--- src/rtl/approx_eval_pkg.sv ---
// Shared state type and width helpers for the approximate-arithmetic error monitors.
package approx_eval_pkg;

    typedef enum logic [1:0] {
        IDLE  = 2'd0,
        RUN   = 2'd1,
        DRAIN = 2'd2,
        DONE  = 2'd3
    } state_t;

    function automatic int sum_w(input int width);
        return width + 1;
    endfunction

    function automatic int idx_w(input int width);
        return 2 * width;
    endfunction

    function automatic int cnt_w(input int width);
        return 2 * width + 1;
    endfunction

    function automatic int esum_w(input int width);
        return 3 * width + 1;
    endfunction

endpackage

--- src/rtl/approx_err_accum.sv ---
// Error stage (registered |exact - dut_o|) followed by the accumulate stage that builds
// error sum, worst-case error and erroneous-pair count.
module approx_err_accum
    import approx_eval_pkg::*;
#(
    parameter int WIDTH = 8
) (
    input  logic                      clk,
    input  logic                      rst_n,
    input  logic                      clear,
    input  logic                      flush,
    input  logic                      vld,
    input  logic [WIDTH:0]            exact,
    input  logic [WIDTH:0]            dut_o,
    output logic                      busy,
    output logic [esum_w(WIDTH)-1:0]  err_sum,
    output logic [WIDTH:0]            wce,
    output logic [cnt_w(WIDTH)-1:0]   err_cnt
);

    localparam int SW  = sum_w(WIDTH);
    localparam int ESW = esum_w(WIDTH);
    localparam int CW  = cnt_w(WIDTH);

    logic signed [SW:0]  w_diff;
    logic signed [SW:0]  w_neg;
    logic [SW-1:0]       w_mag;
    logic                r_e_vld;
    logic [SW-1:0]       r_d;
    logic [ESW-1:0]      r_err_sum;
    logic [SW-1:0]       r_wce;
    logic [CW-1:0]       r_err_cnt;

    // One extra bit keeps the difference signed; the magnitude always fits back in SW bits.
    assign w_diff = $signed({1'b0, exact}) - $signed({1'b0, dut_o});
    assign w_neg  = -w_diff;
    assign w_mag  = w_diff[SW] ? w_neg[SW-1:0] : w_diff[SW-1:0];

    // NOTE: non-blocking assignments let stage C see the d value registered on the previous edge.
    always_ff @(posedge clk or negedge rst_n) begin
        if (!rst_n) begin
            r_e_vld <= 1'b0;
            r_d     <= '0;
        end else begin
            r_e_vld <= (clear || flush) ? 1'b0 : vld;
            r_d     <= w_mag;
        end
    end

    always_ff @(posedge clk or negedge rst_n) begin
        if (!rst_n) begin
            r_err_sum <= '0;
            r_wce     <= '0;
            r_err_cnt <= '0;
        end else if (clear) begin
            r_err_sum <= '0;
            r_wce     <= '0;
            r_err_cnt <= '0;
        end else if (r_e_vld) begin
            r_err_sum <= r_err_sum + ESW'(r_d);
            if (r_d > r_wce) r_wce <= r_d;
            r_err_cnt <= r_err_cnt + CW'(r_d != '0);
        end
    end

    assign busy    = r_e_vld;
    assign err_sum = r_err_sum;
    assign wce     = r_wce;
    assign err_cnt = r_err_cnt;

endmodule

--- src/rtl/add8u_err_monitor.sv ---
// Exhaustive error characteriser for WIDTH-bit approximate adders: sweeps every (A,B) pair,
// aligns the exact sum with the DUT latency and accumulates MAE/WCE/EP statistics.
module add8u_err_monitor
    import approx_eval_pkg::*;
#(
    parameter int WIDTH   = 8,
    parameter int DUT_LAT = 0
) (
    input  logic                  clk,
    input  logic                  rst_n,
    input  logic                  start,
    input  logic                  abort,
    output logic [WIDTH-1:0]      dut_a,
    output logic [WIDTH-1:0]      dut_b,
    input  logic [WIDTH:0]        dut_o,
    output logic                  busy,
    output logic                  done,
    output logic [3*WIDTH:0]      err_sum,
    output logic [WIDTH:0]        wce,
    output logic [2*WIDTH:0]      err_cnt
);

    localparam int SW = sum_w(WIDTH);
    localparam int IW = idx_w(WIDTH);

    state_t          r_state;
    state_t          w_state_nxt;
    logic [IW-1:0]   r_idx;
    logic [WIDTH-1:0] r_dut_a;
    logic [WIDTH-1:0] r_dut_b;
    logic            r_issue_vld;

    logic            w_running;
    logic            w_start_ok;
    logic            w_abort_ok;
    logic            w_issue;
    logic            w_pipe_busy;
    logic [SW-1:0]   w_exact;
    logic [SW-1:0]   w_smp_exact;
    logic            w_smp_vld;
    logic            w_dly_busy;
    logic            w_acc_busy;

    assign w_running   = (r_state == RUN) || (r_state == DRAIN);
    assign w_start_ok  = start && !abort && !w_running;
    assign w_abort_ok  = abort && w_running;
    assign w_issue     = (r_state == RUN) && !abort;
    assign w_pipe_busy = r_issue_vld || w_dly_busy || w_acc_busy;

    // NOTE: the next state gets a default before the case so no path can infer a latch.
    always_comb begin
        w_state_nxt = r_state;
        case (r_state)
            IDLE, DONE: if (w_start_ok) w_state_nxt = RUN;
            RUN: begin
                if (abort)             w_state_nxt = IDLE;
                else if (r_idx == '1)  w_state_nxt = DRAIN;
            end
            DRAIN: begin
                if (abort)             w_state_nxt = IDLE;
                else if (!w_pipe_busy) w_state_nxt = DONE;
            end
            default:                   w_state_nxt = IDLE;
        endcase
    end

    always_ff @(posedge clk or negedge rst_n) begin
        if (!rst_n) r_state <= IDLE;
        else        r_state <= w_state_nxt;
    end

    // Operands hold their last values outside RUN; idx wraps to 0 after the final pair.
    always_ff @(posedge clk or negedge rst_n) begin
        if (!rst_n) begin
            r_idx       <= '0;
            r_dut_a     <= '0;
            r_dut_b     <= '0;
            r_issue_vld <= 1'b0;
        end else begin
            r_issue_vld <= w_issue;
            if (w_start_ok) begin
                r_idx <= '0;
            end else if (w_issue) begin
                r_dut_a <= r_idx[WIDTH-1:0];
                r_dut_b <= r_idx[IW-1:WIDTH];
                r_idx   <= r_idx + 1'b1;
            end
        end
    end

    assign w_exact = SW'(r_dut_a) + SW'(r_dut_b);

    generate
        if (DUT_LAT == 0) begin : g_no_dly
            assign w_smp_vld   = r_issue_vld;
            assign w_smp_exact = w_exact;
            assign w_dly_busy  = 1'b0;
        end else begin : g_dly
            logic [DUT_LAT-1:0] r_vld_dly;
            logic [SW-1:0]      r_exact_dly [DUT_LAT];

            always_ff @(posedge clk or negedge rst_n) begin
                if (!rst_n) begin
                    r_vld_dly <= '0;
                end else if (w_abort_ok) begin
                    r_vld_dly <= '0;
                end else begin
                    r_vld_dly[0] <= r_issue_vld;
                    for (int i = 1; i < DUT_LAT; i++) r_vld_dly[i] <= r_vld_dly[i-1];
                end
            end

            // NOTE: only the valid bits need reset; exact-sum data is ignored while its valid is low.
            always_ff @(posedge clk) begin
                r_exact_dly[0] <= w_exact;
                for (int i = 1; i < DUT_LAT; i++) r_exact_dly[i] <= r_exact_dly[i-1];
            end

            assign w_smp_vld   = r_vld_dly[DUT_LAT-1];
            assign w_smp_exact = r_exact_dly[DUT_LAT-1];
            assign w_dly_busy  = |r_vld_dly;
        end
    endgenerate

    approx_err_accum #(
        .WIDTH (WIDTH)
    ) u_accum (
        .clk     (clk),
        .rst_n   (rst_n),
        .clear   (w_start_ok),
        .flush   (w_abort_ok),
        .vld     (w_smp_vld),
        .exact   (w_smp_exact),
        .dut_o   (dut_o),
        .busy    (w_acc_busy),
        .err_sum (err_sum),
        .wce     (wce),
        .err_cnt (err_cnt)
    );

    assign dut_a = r_dut_a;
    assign dut_b = r_dut_b;
    assign busy  = w_running;
    assign done  = (r_state == DONE);

endmodule

--- config.mk ---
export PLATFORM = ihp-sg13g2
export DESIGN_NAME = add8u_err_monitor
export DESIGN_NICKNAME = d
export VERILOG_FILES = /design/src/rtl/approx_eval_pkg.sv /design/src/rtl/approx_err_accum.sv /design/src/rtl/add8u_err_monitor.sv
export SDC_FILE = /design/constraint.sdc
export NUM_CORES = 1
export LEC_CHECK = 0
export BUFFER_PORTS_ARGS = -buffer_cell sg13g2_buf_4
export CORE_MARGIN = 30
export CORE_UTILIZATION = 50
export DETAILED_ROUTE_END_ITERATION = 10
export PLACE_DENSITY = 0.76
export SYNTH_ARGS = -nofsm -noshare
export SYNTH_HDL_FRONTEND = slang
export SYNTH_SLANG_ARGS = --single-unit
--- constraint.sdc ---
create_clock -name clk -period 4.8 [get_ports clk]
set_input_delay 0.48 -clock clk [delete_from_list [all_inputs] [get_ports clk]]
set_output_delay 0.48 -clock clk [all_outputs]
set_load 0.005 [all_outputs]
==> run_results.csv <==
group,metric,value,unit
outcome,violations,"max-fanout violations",
timing,rsz0062_at_grt,"no",
placed_design,place_congestion,0.5229,
floorplanning,die_x,204.0,microns
clock_network,clockBufferDepth,2,
layout,antenna_cells,0,
drt,firstDrtPassIters,4,
clock_network,ctsResizeCount,0,
logic_synthesis,synth_area,10370,sq um
logic_synthesis,synth.top_cells.by_area,"dfrbpq_1 45%, xnor2_1 6.6%, xor2_1 6.4%",
logic_synthesis,ys_warn_count,1,
placed_design,dp_hpwl,16180,microns
outcome,status,"complete, but fails checks",
layout,final_cell_mix,"96 x dfrbpq_1, 88 x nor2_1, 81 x buf_4",
timing,finalClockSkew,0.003827,ns
min_path,hp-start,"r_issue_vld",
flow_run,drv_cap,0,
timing,totalNegativeSetupSlack,0,ns
logic_synthesis,yosys_register_bits,96,
logic_synthesis,synth_cell_types,32,
logic_synthesis,ys_seq_area_share,45.35,%
placed_design,placed_cells,748,
timing,min_period_over_period,51.37,%
min_path,hold_depth,2,
layout,nNetsFinal,780,
timing,period_needed,2.466,ns
drt,drt_iter0_markers,240,
timing,maxSlewViolCount,0,
timing,tightest_slew,0.4412,ns
worst_setup_path,critPathArrivalTime,2.63,ns
floorplanning,row_count,38,
global_route,grt_antenna_before_repair,0,
layout,layout_commonest_cell,"dfrbpq_1",
clock_network,cts_tree,"done",
pwr,leakagePower,608.0,nW
logic_synthesis,syn_inst,668,
worst_setup_path,r2r-start,"dut_b[3]",
worst_setup_path,crit_path_max_fanout,8,
drt,ant_nets,0,
placed_design,io_buffers,81,
logic_synthesis,synth-main-ff-cell,"dfrbpq_1",
worst_setup_path,required,4.97,ns
timing,max_freq,0.4055,GHz
worst_setup_path,r2r_end,"u_accum.r_d[4]",
worst_setup_path,path_class,"reg2reg",
timing,finalHoldViolCount,0,
floorplanning,chipHeight,204.0,microns
logic_synthesis,synth_top_area_share,45.35,%
global_route,grt_usage,6.586,%
global_route,grt_pass1_wl,32100,microns
layout,fin_area,12250,sq um
floorplanning,initial_utilization,50.31,%
layout,syn_to_final_growth,18.12,%
global_route,grt_overflow,0,
drt,wl,20200,microns
worst_setup_path,worst_setup_path_start_kind,"register",
timing,max_slew_margin,82.40,%
min_path,hold_class,"reg2reg",
global_route,grt_max_degree,17,
layout,drive_gt1_share,13.46,%
clock_network,cts_sinks,96,
logic_synthesis,syn_nets,681,
timing,drv_fanout,1,
floorplanning,core_area,20620,sq um
layout,instances_no_fill,765,
pwr,power_density,226.9,nW/um^2
drt,num_vias,4887,
clock_network,cts-root-buf,"buf_8",
global_route,first_global_vias,4906,
floorplanning,io_pins,82,
drt,vias_per_cell,6.388,
worst_setup_path,worst-r2r-cell-count,12,
logic_synthesis,syn_area_per_cell,15.53,sq um
min_path,min_to,"u_accum.busy",
clock_network,htreeDepth,4,
timing,setup_viol,0,
layout,n_fill_cell,1057,
drt,wl_per_cell,26.40,microns
logic_synthesis,synth_area_leader_cell,"dfrbpq_1",
drt,drc,0,
worst_setup_path,critPathCaptureType,"register",
clock_network,ctsHoldBuffers,0,
clock_network,cts_setup_buffers,0,
clock_network,cts_buffers,17,
floorplanning,taps,0,
clock_network,clock_latency,0.29,ns
layout,final_core_util,59.43,%
pwr,ir_drop,0.003650,V
placed_design,placed_area,11500,sq um
worst_setup_path,ff2ff_setup_slack,2.33,ns
clock_network,clk_pin_slew,0.03,ns
floorplanning,design.die.area,41620,sq um
[worst max-delay path, stage by stage (launching register included)]
cell and delay (ns):
dfrbpq_1 0.25, xor2_1 0.15, xnor2_1 0.09, buf_1 0.15, nor3_1 0.13, a21oi_1 0.12
a221oi_1 0.35, a221oi_1 0.16, o21ai_1 0.17, nand4_1 0.23, nand3_1 0.23, mux2_1 0.22
xor2_1 0.10
[metal layers]
layer   vias to the layer above  track usage (%)  routed length [microns]
Metal5                        -                0                       27
Metal4                        2           0.1368                      675
Metal3                      130            10.66                     9207
Metal2                     2236            16.13                    10290
Metal1                     2519                -                        -
[through the flow]
| step | power [mW] | hold slack (ns) | setup slack, ns |
|---|---|---|---|
| after global placement | 2.030 | 0.2623 | 2.294 |
| after detailed placement | 2.056 | 0.2717 | 2.214 |
| final | 2.780 | 0.2808 | 2.334 |
| after CTS | 2.794 | 0.2730 | 2.377 |
| after floorplan | 1.805 | 0.2571 | 2.566 |
| after global routing | 2.911 | 0.2937 | 2.084 |
[power by group]
group / switching [mW] / internal, mW
Sequential: 0.118 / 1.28
Combinational: 0.338 / 0.309
Clock: 0.233 / 0.498
Total: 0.689 / 2.09
[final cells by class]
class / count / area, sq um / share of cell area (%)
multi-input cells: 506 / 5206 / 42.49
flip-flops and latches: 96 / 4703 / 38.39
repair buffers: 115 / 1422 / 11.61
clock buffers: 17 / 749.3 / 6.117
inverters: 31 / 170.6 / 1.392
[registers in the layout, summed over array words and instances (netlist names)]
name             flops
u_accum.err_sum     25
u_accum.err_cnt     17
r_idx               16
u_accum.r_d          9
u_accum.wce          9
dut_a                8
dut_b                8
r_state              2
r_issue_vld          1
u_accum.busy         1
[synthesized netlist by cell type (13+ instances only)]
library cell  count
buf_1            26
nand2_1          68
inv_1            30
xor2_1           46
xnor2_1          47
nand4_1          16
o21ai_1          53
mux2_1           18
nand3_1          29
a22oi_1          14
or2_1            13
dfrbpq_1         96
a21oi_1          33
nor2_1           88
[worst max path at each step]
stage | slack, ns | from | depth (start not counted) | endpoint
5_1_grt | 2.08 | dut_b[3] | 12 | u_accum.r_d[3]
4_1_cts | 2.38 | dut_b[3] | 12 | u_accum.r_d[4]
6_report | 2.33 | dut_b[3] | 12 | u_accum.r_d[4]
2_1_floorplan | 2.57 | dut_o[1] | 13 | u_accum.r_d[4]
3_3_place_gp | 2.29 | dut_o[3] | 12 | u_accum.r_d[4]
3_5_place_dp | 2.21 | dut_o[1] | 11 | u_accum.r_d[4]
[logic make-up (layout without fill, tap and decap cells)]
family / after synthesis / count (layout) / share of synthesized area, %
simple gates: 276 / 276 / 22.50
compound gates: 119 / 119 / 11.52
flops: 96 / 96 / 45.35
xor+xnor: 93 / 93 / 13.02
buf+inv: 66 / 163 / 4.461
mux: 18 / 18 / 3.149
Note: power is estimated with default switching activity, not from simulation.
